--- src/rtl/seq_normalizer_pkg.sv ---
// Shared definitions for the iterative normalizer: FSM state encodings and default sizes.
package seq_normalizer_pkg;

   localparam int WIDTH_DEF = 8;
   localparam int CNT_W_DEF = 3;

   typedef enum logic [1:0] {
      S_IDLE  = 2'd0,
      S_SHIFT = 2'd1,
      S_DONE  = 2'd2
   } state_t;

endpackage

--- src/rtl/seq_normalizer_norm_step.sv ---
// One normalization step: single-bit shift toward the target end with zero fill,
// plus the current target bit (MSB when shifting left, LSB when shifting right).
module norm_step #(
   parameter int WIDTH = 8
) (
   input  logic [WIDTH-1:0] word_i,
   input  logic             dir_i,
   output logic [WIDTH-1:0] shifted_o,
   output logic             target_o
);

   always_comb begin
      if (dir_i) begin
         shifted_o = {1'b0, word_i[WIDTH-1:1]};
         target_o  = word_i[0];
      end else begin
         shifted_o = {word_i[WIDTH-2:0], 1'b0};
         target_o  = word_i[WIDTH-1];
      end
   end

endmodule

--- src/rtl/seq_normalizer.sv ---
// Iterative normalizer: shifts the captured operand one bit per cycle until the
// target end bit is set, reporting the normalized word and the shift count.
module seq_normalizer
   import seq_normalizer_pkg::*;
#(
   parameter int WIDTH = WIDTH_DEF,
   parameter int CNT_W = CNT_W_DEF
) (
   input  logic             clk,
   input  logic             rst,
   input  logic             start,
   input  logic             dir,
   input  logic [WIDTH-1:0] in,
   output logic             busy,
   output logic             done,
   output logic [WIDTH-1:0] out,
   output logic [CNT_W-1:0] shamt,
   output logic             zero
);

   localparam logic [CNT_W-1:0] CNT_MAX = CNT_W'(WIDTH - 1);

   state_t           state_q;
   logic [WIDTH-1:0] work_q;
   logic [WIDTH-1:0] work_d;
   logic             dir_q;
   logic [CNT_W-1:0] cnt_q;
   logic [CNT_W-1:0] cnt_d;
   logic             target;
   logic             busy_q;
   logic             done_q;
   logic [WIDTH-1:0] out_q;
   logic [CNT_W-1:0] shamt_q;
   logic             zero_q;

   norm_step #(.WIDTH(WIDTH)) u_step (
      .word_i    (work_q),
      .dir_i     (dir_q),
      .shifted_o (work_d),
      .target_o  (target)
   );

   assign cnt_d = cnt_q + 1'b1;

   always_ff @(posedge clk) begin
      if (rst) begin
         state_q <= S_IDLE;
         work_q  <= '0;
         dir_q   <= 1'b0;
         cnt_q   <= '0;
         busy_q  <= 1'b0;
         done_q  <= 1'b0;
         out_q   <= '0;
         shamt_q <= '0;
         zero_q  <= 1'b0;
      end else begin
         done_q <= 1'b0;
         case (state_q)
            S_IDLE: begin
               if (start) begin
                  busy_q <= 1'b1;
                  if (in != '0) begin
                     work_q  <= in;
                     dir_q   <= dir;
                     cnt_q   <= '0;
                     zero_q  <= 1'b0;
                     state_q <= S_SHIFT;
                  end else begin
                     // All-zero operand has no target bit; finish straight away.
                     out_q   <= '0;
                     shamt_q <= '0;
                     zero_q  <= 1'b1;
                     done_q  <= 1'b1;
                     state_q <= S_DONE;
                  end
               end
            end
            S_SHIFT: begin
               if (target || cnt_q == CNT_MAX) begin
                  out_q   <= work_q;
                  shamt_q <= cnt_q;
                  done_q  <= 1'b1;
                  state_q <= S_DONE;
               end else begin
                  work_q <= work_d;
                  cnt_q  <= cnt_d;
               end
            end
            S_DONE: begin
               busy_q  <= 1'b0;
               state_q <= S_IDLE;
            end
            default: begin
               busy_q  <= 1'b0;
               state_q <= S_IDLE;
            end
         endcase
      end
   end

   assign busy  = busy_q;
   assign done  = done_q;
   assign out   = out_q;
   assign shamt = shamt_q;
   assign zero  = zero_q;

endmodule

--- config.mk ---
export PLATFORM = ihp-sg13g2
export DESIGN_NAME = seq_normalizer
export DESIGN_NICKNAME = d
export VERILOG_FILES = /design/src/rtl/seq_normalizer_pkg.sv /design/src/rtl/seq_normalizer_norm_step.sv /design/src/rtl/seq_normalizer.sv
export SDC_FILE = /design/constraint.sdc
export NUM_CORES = 1
export LEC_CHECK = 0
export BUFFER_PORTS_ARGS = -buffer_cell sg13g2_buf_4
export CORE_UTILIZATION = 38
export CTS_BUF_LIST = sg13g2_buf_4 sg13g2_buf_8 sg13g2_buf_16
export DETAILED_ROUTE_END_ITERATION = 6
export PLACE_DENSITY = 0.56
export SYNTH_ARGS = -nofsm -noshare
export SYNTH_HDL_FRONTEND = slang
export SYNTH_SLANG_ARGS = --single-unit
--- constraint.sdc ---
create_clock -name clk -period 1.3 [get_ports clk]
set_clock_uncertainty 0.05 [all_clocks]
set_input_delay 0.195 -clock clk [delete_from_list [all_inputs] [get_ports clk]]
set_output_delay 0.195 -clock clk [all_outputs]
set_load 0.1 [all_outputs]
--- ihp-sg13g2_excerpts/config.mk ---
# From ihp-sg13g2/config.mk (excerpt)
# The design's config.mk overrides what is set with ?=.
export DONT_USE_CELLS += \
sg13g2_lgcp_1 \
sg13g2_sighold \
sg13g2_slgcp_1 \
sg13g2_dfrbp_2
export MIN_ROUTING_LAYER    ?= Metal2
export MAX_ROUTING_LAYER    ?= Metal5
--- ihp-sg13g2_excerpts/tech.lef ---
# From ihp-sg13g2/lef/sg13g2_tech.lef (excerpt)
LAYER Metal1
  TYPE ROUTING ;
  DIRECTION HORIZONTAL ;
  PITCH 0.42 ;
  WIDTH 0.16 ;
END Metal1
LAYER Metal2
  TYPE ROUTING ;
  DIRECTION VERTICAL ;
  PITCH 0.48 ;
  WIDTH 0.20 ;
END Metal2
LAYER Metal3
  TYPE ROUTING ;
  DIRECTION HORIZONTAL ;
  PITCH 0.42 ;
  WIDTH 0.20 ;
END Metal3
LAYER Metal4
  TYPE ROUTING ;
  DIRECTION VERTICAL ;
  PITCH 0.48 ;
  WIDTH 0.20 ;
END Metal4
LAYER Metal5
  TYPE ROUTING ;
  DIRECTION HORIZONTAL ;
  PITCH 0.42 ;
  WIDTH 0.20 ;
END Metal5
# From ihp-sg13g2/lef/sg13g2_stdcell.lef (excerpt)
SITE CoreSite
  CLASS CORE ;
  SIZE 0.48 BY 3.78 ;
END CoreSite
--- ihp-sg13g2_excerpts/setRC.tcl ---
# From ihp-sg13g2/setRC.tcl (excerpt)
# kohm/um and pF/um, for estimates until the routed wires are extracted.
set_layer_rc -layer Metal2 -resistance 2.53519E-03 -capacitance 1.69121E-04
set_layer_rc -layer Metal3 -resistance 1.54329E-03 -capacitance 1.82832E-04
set_layer_rc -layer Metal4 -resistance 6.31424E-04 -capacitance 1.66454E-04
set_layer_rc -layer Metal5 -resistance 6.84051E-04 -capacitance 8.57431E-05
set_wire_rc -signal -resistance 2.07259E-03 -capacitance 1.73072E-04
set_wire_rc -clock -resistance 2.48603E-03 -capacitance 1.44812E-04
--- ihp-sg13g2_excerpts/cells.lib ---
/* Excerpt of the cell library that the flow read, with its values unchanged. It holds, for a
   selection of cell families, the type with the most instances after synthesis of the first run. It
   also covers part of the worst setup path after layout of the first run. Some of that path's arcs
   have their delay table, in full. Of an arc's conditions, only those that set its delay on the
   path are kept. Other cells, attributes and tables are omitted. */
/* ihp-sg13g2/lib/sg13g2_stdcell_typ_1p20V_25C.lib */
library (sg13g2_stdcell_typ_1p20V_25C) {
  delay_model : table_lookup;
  capacitive_load_unit (1,pf);
  leakage_power_unit : "1pW";
  time_unit : "1ns";
  voltage_unit : "1V";
  nom_temperature : 25;
  nom_voltage : 1.2;
  operating_conditions (sg13g2_stdcell_typ_1p20V_25C) {
    process : 1;
    temperature : 25;
    voltage : 1.2;
  }
  lu_table_template (TIMING_DELAY_7x7ds1) {
    variable_1 : input_net_transition;
    variable_2 : total_output_net_capacitance;
  }
  cell (sg13g2_a21o_1) {
    area : 12.7008;
    cell_leakage_power : 158.296;
    pin (X) {
      direction : "output";
      function : "((A1*A2)+B1)";
      max_capacitance : 0.3;
      timing () {
        related_pin : "B1";
        timing_sense : positive_unate;
        timing_type : combinational;
        when : "(A1 * !A2)";
        cell_fall (TIMING_DELAY_7x7ds1) {
          index_1 ("0.0186, 0.0966, 0.174, 0.3294, 0.6408, 1.263, 2.5074");
          index_2 ("0.001, 0.0234, 0.039, 0.0648, 0.108, 0.18, 0.3");
          values ( \
            "0.0901402, 0.154753, 0.190701, 0.248833, 0.345181, 0.505336, 0.771759", \
            "0.12255, 0.187535, 0.223801, 0.282021, 0.378277, 0.538487, 0.805015", \
            "0.146158, 0.212662, 0.249121, 0.307515, 0.404032, 0.564307, 0.83072", \
            "0.180788, 0.24963, 0.286374, 0.344934, 0.441959, 0.602351, 0.869126", \
            "0.228856, 0.303456, 0.340949, 0.39918, 0.496167, 0.656833, 0.923722", \
            "0.291131, 0.376099, 0.414691, 0.472539, 0.569275, 0.729958, 0.997325", \
            "0.370661, 0.475097, 0.517637, 0.578478, 0.676273, 0.835808, 1.10286" \
          );
        }
      }
    }
    pin (A1) {
      direction : "input";
      capacitance : 0.00271758;
    }
    pin (A2) {
      direction : "input";
      capacitance : 0.00280734;
    }
    pin (B1) {
      direction : "input";
      capacitance : 0.00263163;
    }
  }
  cell (sg13g2_buf_2) {
    area : 9.072;
    pin (X) {
      direction : "output";
      function : "A";
      max_capacitance : 0.6;
      timing () {
        related_pin : "A";
        timing_sense : positive_unate;
        timing_type : combinational;
        cell_rise (TIMING_DELAY_7x7ds1) {
          index_1 ("0.0186, 0.0966, 0.174, 0.3294, 0.6408, 1.263, 2.5074");
          index_2 ("0.001, 0.0468, 0.078, 0.1296, 0.216, 0.36, 0.6");
          values ( \
            "0.0560683, 0.126202, 0.169967, 0.241918, 0.362315, 0.562233, 0.895548", \
            "0.0935084, 0.164723, 0.20844, 0.280341, 0.400506, 0.601202, 0.934418", \
            "0.117733, 0.190429, 0.234213, 0.306203, 0.42641, 0.626761, 0.960431", \
            "0.152792, 0.229717, 0.272788, 0.344359, 0.46425, 0.664215, 0.997503", \
            "0.200937, 0.287749, 0.330368, 0.401223, 0.520785, 0.719891, 1.05289", \
            "0.26609, 0.368462, 0.411913, 0.48229, 0.601108, 0.800279, 1.13212", \
            "0.354724, 0.48041, 0.528316, 0.600564, 0.719995, 0.917843, 1.24889" \
          );
        }
      }
    }
    pin (A) {
      direction : "input";
      capacitance : 0.00261926;
    }
  }
  cell (sg13g2_dfrbpq_1) {
    area : 48.9888;
    cell_leakage_power : 510.516;
    pin (Q) {
      direction : "output";
      function : "IQ";
      max_capacitance : 0.3;
    }
    pin (CLK) {
      direction : "input";
      capacitance : 0.00276968;
    }
    pin (D) {
      direction : "input";
      capacitance : 0.00141962;
    }
    pin (RESET_B) {
      direction : "input";
      capacitance : 0.00508666;
    }
    ff (IQ,IQN) {
      clear : "RESET_B'";
      clocked_on : "CLK";
      next_state : "D";
    }
  }
  cell (sg13g2_inv_1) {
    area : 5.4432;
    cell_leakage_power : 63.0032;
    pin (Y) {
      direction : "output";
      function : "!(A)";
      max_capacitance : 0.3;
    }
    pin (A) {
      direction : "input";
      capacitance : 0.00286745;
    }
  }
  cell (sg13g2_mux2_1) {
    area : 18.144;
    cell_leakage_power : 246.339;
    pin (X) {
      direction : "output";
      function : "(!S*A0)+(S*A1)";
      max_capacitance : 0.3;
    }
    pin (A0) {
      direction : "input";
      capacitance : 0.00278055;
    }
    pin (A1) {
      direction : "input";
      capacitance : 0.00288461;
    }
    pin (S) {
      direction : "input";
      capacitance : 0.00505031;
    }
  }
  cell (sg13g2_nor2_1) {
    area : 7.2576;
    cell_leakage_power : 82.9235;
    pin (Y) {
      direction : "output";
      function : "!(A+B)";
      max_capacitance : 0.3;
    }
    pin (A) {
      direction : "input";
      capacitance : 0.00304068;
    }
    pin (B) {
      direction : "input";
      capacitance : 0.00291906;
    }
  }
}
# Cells and area after synthesis of the first run, for the excerpt's cell types
[synth_cell_usage] cell="dfrbpq_1" n=28 area_um2=1371.7
[synth_cell_usage] cell="nor2_1" n=24 area_um2=174.2
[synth_cell_usage] cell="inv_1" n=13 area_um2=70.8
[synth_cell_usage] cell="a21o_1" n=12 area_um2=152.4
[synth_cell_usage] cell="mux2_1" n=8 area_um2=145.2
[synth_cell_usage] cell="buf_2" n=1 area_um2=9.1
[synth_cell_usage] cell="types not in the excerpt (19)" n=69 area_um2=803.8
[synth_cell_usage] cell="total" n=155 area_um2=2727.0

# Worst setup path after layout of the first run, arc by arc
# With extracted wires. A load is pins plus wire; the timer also models wire resistance, so a delay can differ from the table's value at that load.
[layout_path_start] kind="reg2reg" launch_clock_arrival_ns=0.1972
[layout_path_arcs] cell="dfrbpq_1" arc="CLK to Q" edges="rise to rise" wire_delay_in_ns=0.0000 input_transition_ns=0.0519 fanout=2 output_load_pF=0.0124 cell_delay_ns=0.2056 out_arrival_ns=0.4027
[layout_path_arcs] cell="mux2_2" arc="S to X" edges="rise to fall" wire_delay_in_ns=0.0002 input_transition_ns=0.0592 fanout=3 output_load_pF=0.0160 cell_delay_ns=0.2030 out_arrival_ns=0.6060
[layout_path_arcs] cell="o21ai_1" arc="A1 to Y" edges="fall to rise" wire_delay_in_ns=0.0002 input_transition_ns=0.0545 fanout=2 output_load_pF=0.0060 cell_delay_ns=0.1153 out_arrival_ns=0.7214
[layout_path_arcs] cell="buf_1" arc="A to X" edges="rise to rise" wire_delay_in_ns=0.0000 input_transition_ns=0.0952 fanout=6 output_load_pF=0.0248 cell_delay_ns=0.1524 out_arrival_ns=0.8739
[layout_path_arcs] cell="buf_2" arc="A to X" edges="rise to rise" wire_delay_in_ns=0.0001 input_transition_ns=0.1073 fanout=8 output_load_pF=0.0309 cell_delay_ns=0.1431 out_arrival_ns=1.0171
[layout_path_arcs] cell="nor3_1" arc="C to Y" edges="rise to fall" wire_delay_in_ns=0.0006 input_transition_ns=0.0737 fanout=1 output_load_pF=0.0056 cell_delay_ns=0.0539 out_arrival_ns=1.0716
[layout_path_arcs] cell="a21o_1" arc="B1 to X" edges="fall to fall" wire_delay_in_ns=0.0001 input_transition_ns=0.0503 fanout=1 output_load_pF=0.0035 cell_delay_ns=0.1107 out_arrival_ns=1.1824
[layout_path_end] arrival_ns=1.1824 required_ns=1.3342 path_slack_ns=0.1518

==> results.md, run 1 <==
- Status: complete, no violations
- GR Util All Layers: 0.0491
- Setup TNS: 0 ps
- TritonCTS buffer count: 5
- Seq/Total Area, Yosys: 0.503
- Crit path kind: register to register
- Max clock buf depth: 2
- Well-tap cell count: 0
- Synthesis Warnings: 1
- WHS: 120 ps
- Hold Buf Count CTS: 0
- #FFs+latches synth: 28
- Die height: 120 µm
- Post-CTS Resized: 0
- Max Clk Rate: 871 MHz
- Core area: 6990 µm²
- Most frequent cells in the layout: 31 x buf_4, 28 x dfrbpq_1, 28 x tiehi, 24 x nor2_1, 20 x nor3_1
- Final Max Tran Viols: 0
- Share of cells above drive strength 1: 0.206
- Initial DRC Count: 72
- Wire per inst: 21.9 µm
- WL Metal2: 2700 µm
- Critical path cell sequence: mux2_2, o21ai_1, buf_1, buf_2, nor3_1, a21o_1
- Overflow left after global routing: 0
- # H-tree levels: 2
- First-pass GRT wire length: 7730 µm
- WP data arrival: 1180 ps
- Mapped Area: 2730 µm²
- Nets: 232
- Vias in the first global route: 1,242
- Die width: 120 µm
- Initial antenna violation count: 0
- Clock-pin slew on the worst setup and hold paths: 50 ps
- Required @ worst endpoint: 1330 ps
- Final-layout fill cell count: 424
- Worst-Skew Late Latency: 200 ps
- Root buf cell: buf_4
- Post-CTS setup buffer count: 0
- PD cells: 549 nW/µm²
- Syn_area_per_cell: 17.6 µm²
- Critical-path top delay cell: dfrbpq_1
- Setup Viol. Count Final: 0
- Port Buffers: 25
- RePlAce Congestion: 0.482
- DRC viols: 0
- Max-fanout violation count: 0
- Leakage: 242 nW
- CP max FO: 8
- Worst Tran Pin Value: 173 ps
- Clock sink count: 28
- RSZ-0062 raised after global routing: false
- CTS tree: done
- Relative slew slack: 0.931
- Final core utilization: 0.480
- Reg2reg setup slack: 150 ps
- Crit path launch type: register
- Gate Count Post-Synth: 155
- Initial core utilization: 0.390
- Ant. Diodes: 0
- DP Wirelength: 3960 µm
- Most common cell after layout, fill and taps aside: buf_4
- Area of the die: 14,300 µm²
- Post-synthesis cell type count: 25
- Worst IR Drop VDD: 2520 µV
- Top_reg_cell synth: dfrbpq_1
- Largest stage delay on the critical path: 210 ps
- Worst hold path class: input port to register
- DRT Pass-1 Iters: 4
- Syn-to-layout area delta: 23.0%
- Final hold vios: 0
- Metal3 wire length: 2060 µm
- Period Utilization, post-route: 0.883
- Largest net degree at the start of global routing: 9
- Vias: 1,182
- CP top delay family: buffers and inverters
- Endpoint type of the worst setup path: register
- Routed wire length: 4770 µm
- MaxCap Viol Count: 0
- # IOs: 26
- Wire length on Metal4: 9 µm
- WP buf/inv: 2
- Routed Antenna Nets: 0
- Std-Cell Rows: 22
- Period minus WS final: 1150 ps
- Routed vias/inst: 5.42
==> cells in the mapped netlist, drive strengths merged, types with 2 or more instances <==
library cell  count  area (µm²)
and2              2        18.1
inv              13        70.8
o21ai             5        45.4
and3              2        25.4
mux2             15         285
dfrbpq           28        1370
nor3             21         198
a21o             12         152
nor4              2        43.5
a21oi             9        87.1
nand3             3        27.2
buf               8         131
nand2             5        36.3
nor2             24         174
nand2b            2        18.1
==> per-stage QoR <==
stage	power (W)	worst slack (ps)	area (µm²)	cells
after global routing	0.00191	60.8	3350	218
after floorplan	0.00146	117	2920	182
final	0.00184	152	3350	218
after CTS	0.00185	132	3350	218
after global placement	0.00153	35.5	3280	213
after detailed placement	0.00153	41.2	3280	213
==> path summary, 6_finish.rpt <==
check / start / cells after the start / endpoint
worst max register to register: dir_q / 6 / out[7]
worst min-delay path: dir / 3 / dir_q
worst max-delay path: dir_q / 6 / out[7]
worst min register to register: cnt_q[2] / 2 / cnt_q[2]
==> layout make-up <==
type	instances	area [µm²]	share of cell area
clock buffers	5	72.6	0.0216
flip-flops and latches	28	1370	0.409
repair buffers	39	490	0.146
inverters	13	70.8	0.0211
multi-input cells	105	1150	0.342
tie cells	28	203	0.0606
==> cell families (layout without fill, tap and decap cells) <==
| kind of cell | Yosys count | count (layout) | share of synthesized area |
|---|---|---|---|
| flops | 28 | 28 | 0.503 |
| compound gates | 26 | 26 | 0.104 |
| buf+inv | 21 | 57 | 0.0739 |
| other cells | 1 | 28 | 0.00266 |
| simple gates | 64 | 64 | 0.212 |
| mux | 15 | 15 | 0.104 |
==> routing by layer <==
metal	vias to the layer above	global-route usage	part of all wire
Metal5	-	0	0
Metal4	0	0	0.0019
Metal2	527	0.123	0.57
Metal3	4	0.0785	0.43
Metal1	651	-	-
==> power breakdown <==
part           internal, W  switching (W)
registers          0.00122      0.0000232
clock network     0.000143       0.000185
logic             0.000122       0.000144
==> tightest hold or removal path, cell delays in order <==
cell and delay [ps]:
buf_4 60, nand3_1 30, a21oi_1 50
==> registers in the layout, summed over array words and instances (netlist names) <==
register / cells
dir_q: 1
out: 8
state_q: 2
work_q: 8
zero: 1
cnt_q: 3
busy: 1
done: 1
shamt: 3
(Power assumes the default switching activity.)
==> inputs of run 2 (changes only) <==
--- a/config.mk
+++ b/config.mk
@@ -6,6 +6,7 @@
 export NUM_CORES = 1
 export LEC_CHECK = 0
 export BUFFER_PORTS_ARGS = -buffer_cell sg13g2_buf_4
+export CORE_ASPECT_RATIO = 1.4
 export CORE_UTILIZATION = 38
 export CTS_BUF_LIST = sg13g2_buf_4 sg13g2_buf_8 sg13g2_buf_16
 export DETAILED_ROUTE_END_ITERATION = 6
==> run 2 against run 1 <==
Via count decreased by 2.2%. Flip-flop and latch count stayed put. Maximum frequency fell by 0.93%. Non-clock buffer count unchanged. Sequential power is essentially flat. Clock-buffer cell count unchanged. Register-to-register slack is essentially flat. Clock power is 2% lower. Final cell count unchanged. Sequential share of layout area up 0.089 points. Total power is 0.48% lower. First-iteration DRC count increased by 4.2%.
==> results.md, run 2 (synthesis results as in run 1) <==
- Status: complete, no violations
- Period minus WS final: 1160 ps
- Wire per inst: 21.4 µm
- Hold Path Origin: dir
- Endpoint type of the worst setup path: register
- GR Util All Layers: 0.0487
- Final Max Tran Viols: 0
- WHS: 119 ps
- Reg2reg setup slack: 140 ps
- Die width: 107 µm
- Pre-CTS setup slack: 37.4 ps
- Well-tap cell count: 0
- Hold depth: 3
- Setup TNS: 0 ps
- Post-CTS setup buffer count: 0
- Most frequent cells in the layout: 32 x buf_4, 28 x dfrbpq_1, 28 x tiehi, 24 x nor2_1, 20 x nor3_1
- MaxCap Viol Count: 0
- DRT Pass-1 Iters: 4
- Die height: 135 µm
- Routed Antenna Nets: 0
- Required @ worst endpoint: 1330 ps
- R2r endpoint: out[4]
- Crit path kind: register to register
- Worst IR Drop VDD: 2770 µV
- Switch Pwr: 0.000347 W
- DRC viols: 0
- First-pass GRT wire length: 7650 µm
- TritonCTS buffer count: 5
- Initial core utilization: 0.391
- Area of the die: 14,400 µm²
- RePlAce Congestion: 0.463
- Clock share of power: 0.175
- Vias in the first global route: 1,270
- Clock sink count: 28
- Syn-to-layout area delta: 22.8%
- Worst hold path class: input port to register
- Hold Buf Count CTS: 0
- Final hold vios: 0
- Worst Tran Pin Value: 209 ps
- Nets: 232
- Post-CTS Resized: 0
- Cell Int Power: 0.00149 W
- Sw frac: 0.189
- Initial antenna violation count: 0
- Vias: 1,156
- Std-Cell Rows: 26
- Port Buffers: 25
- # H-tree levels: 2
- Routed vias/inst: 5.30
- # IOs: 26
- Hold Crit Endpoint: dir_q
- Max-fanout violation count: 0
- Setup Viol. Count Final: 0
- Overflow left after global routing: 0
- Largest net degree at the start of global routing: 9
- Root buf cell: buf_4
- Most common cell after layout, fill and taps aside: buf_4
- Placed cell count: 213
- WP data arrival: 1190 ps
- Crit path launch type: register
- Final Non-Filler Cells: 218
- CP max FO: 8
- Setup ws final: 141 ps
- Worst-Skew Late Latency: 200 ps
- Core area: 6980 µm²
- Multi-input gate area: 1150 µm²
- Share of cells above drive strength 1: 0.211
- Initial DRC Count: 75
- Reg2reg start: dir_q
- Reg area: 1370 µm²
- Ant. Diodes: 0
- Total power: 0.00183 W
- PD cells: 547 nW/µm²
- Routed wire length: 4670 µm
- Period Utilization, post-route: 0.892
- RSZ-0062 raised after global routing: false
- Final-layout fill cell count: 439
- Leakage: 238 nW
- DP Wirelength: 3860 µm
- Power share of the combinational group: 0.143
- Seq pwr share: 0.681
- Max clock buf depth: 2
- R2R cell count: 6
- Clock-pin slew on the worst setup and hold paths: 50 ps
- Relative slew slack: 0.917
- Max Clk Rate: 863 MHz
- CTS tree: done
[run 2: cell types whose count changed in the layout (fill, tap and decap cells not counted)]
cell / before / now
buf_1: 11 / 10
buf_2: 1 / 2
buf_8: 1 / 0
buf_4: 31 / 32
[run 2: power groups by stage]
| stage | Clock, W | Sequential [W] | Combinational (W) |
|---|---|---|---|
| after floorplan | 0 | 0.00129 | 0.000169 |
| after global routing | 0.000371 | 0.00125 | 0.000289 |
| after detailed placement | 0 | 0.00127 | 0.000260 |
| after CTS | 0.000337 | 0.00125 | 0.000262 |
| final | 0.000321 | 0.00125 | 0.000262 |
| after global placement | 0 | 0.00126 | 0.000260 |
[run 2: worst max-delay path, stage by stage, from the launching register on]
cell,delay (ps)
dfrbpq_1,200
mux2_2,210
o21ai_1,120
buf_2,130
buf_1,150
nor3_1,60
a21o_1,110
[run 2: how the worst max path moves through the flow]
stage / start / endpoint / slack [ps] / depth (start not counted)
CTS: dir_q / out[5] / 130 / 6
finish: dir_q / out[4] / 140 / 6
global route: dir_q / out[7] / 50 / 6
floorplan: dir_q / out[1] / 120 / 6
global placement: in[4] / work_q[4] / 50 / 6
detailed placement: in[4] / work_q[4] / 40 / 6
[run 2: metrics by stage]
stage	instance area, µm²	utilization
floorplan	2920	-
global placement	3270	0.469
detailed placement	3270	0.469
CTS	3350	0.479
global route	3350	0.479
finish	3350	0.479
[run 2: layer usage]
layer / track usage / wire length (µm) / vias up
Metal5: 0 / 0 / -
Metal4: 0 / 42 / 0
Metal3: 0.0736 / 1970 / 10
Metal2: 0.127 / 2660 / 501
Metal1: - / - / 645
[run 2: final cells by class]
cell class,count,share of cell area
multi-input combinational,105,0.343
sequential,28,0.410
inverter,13,0.0211
clock buffer,5,0.0217
timing repair buffer,39,0.144
tie,28,0.0607
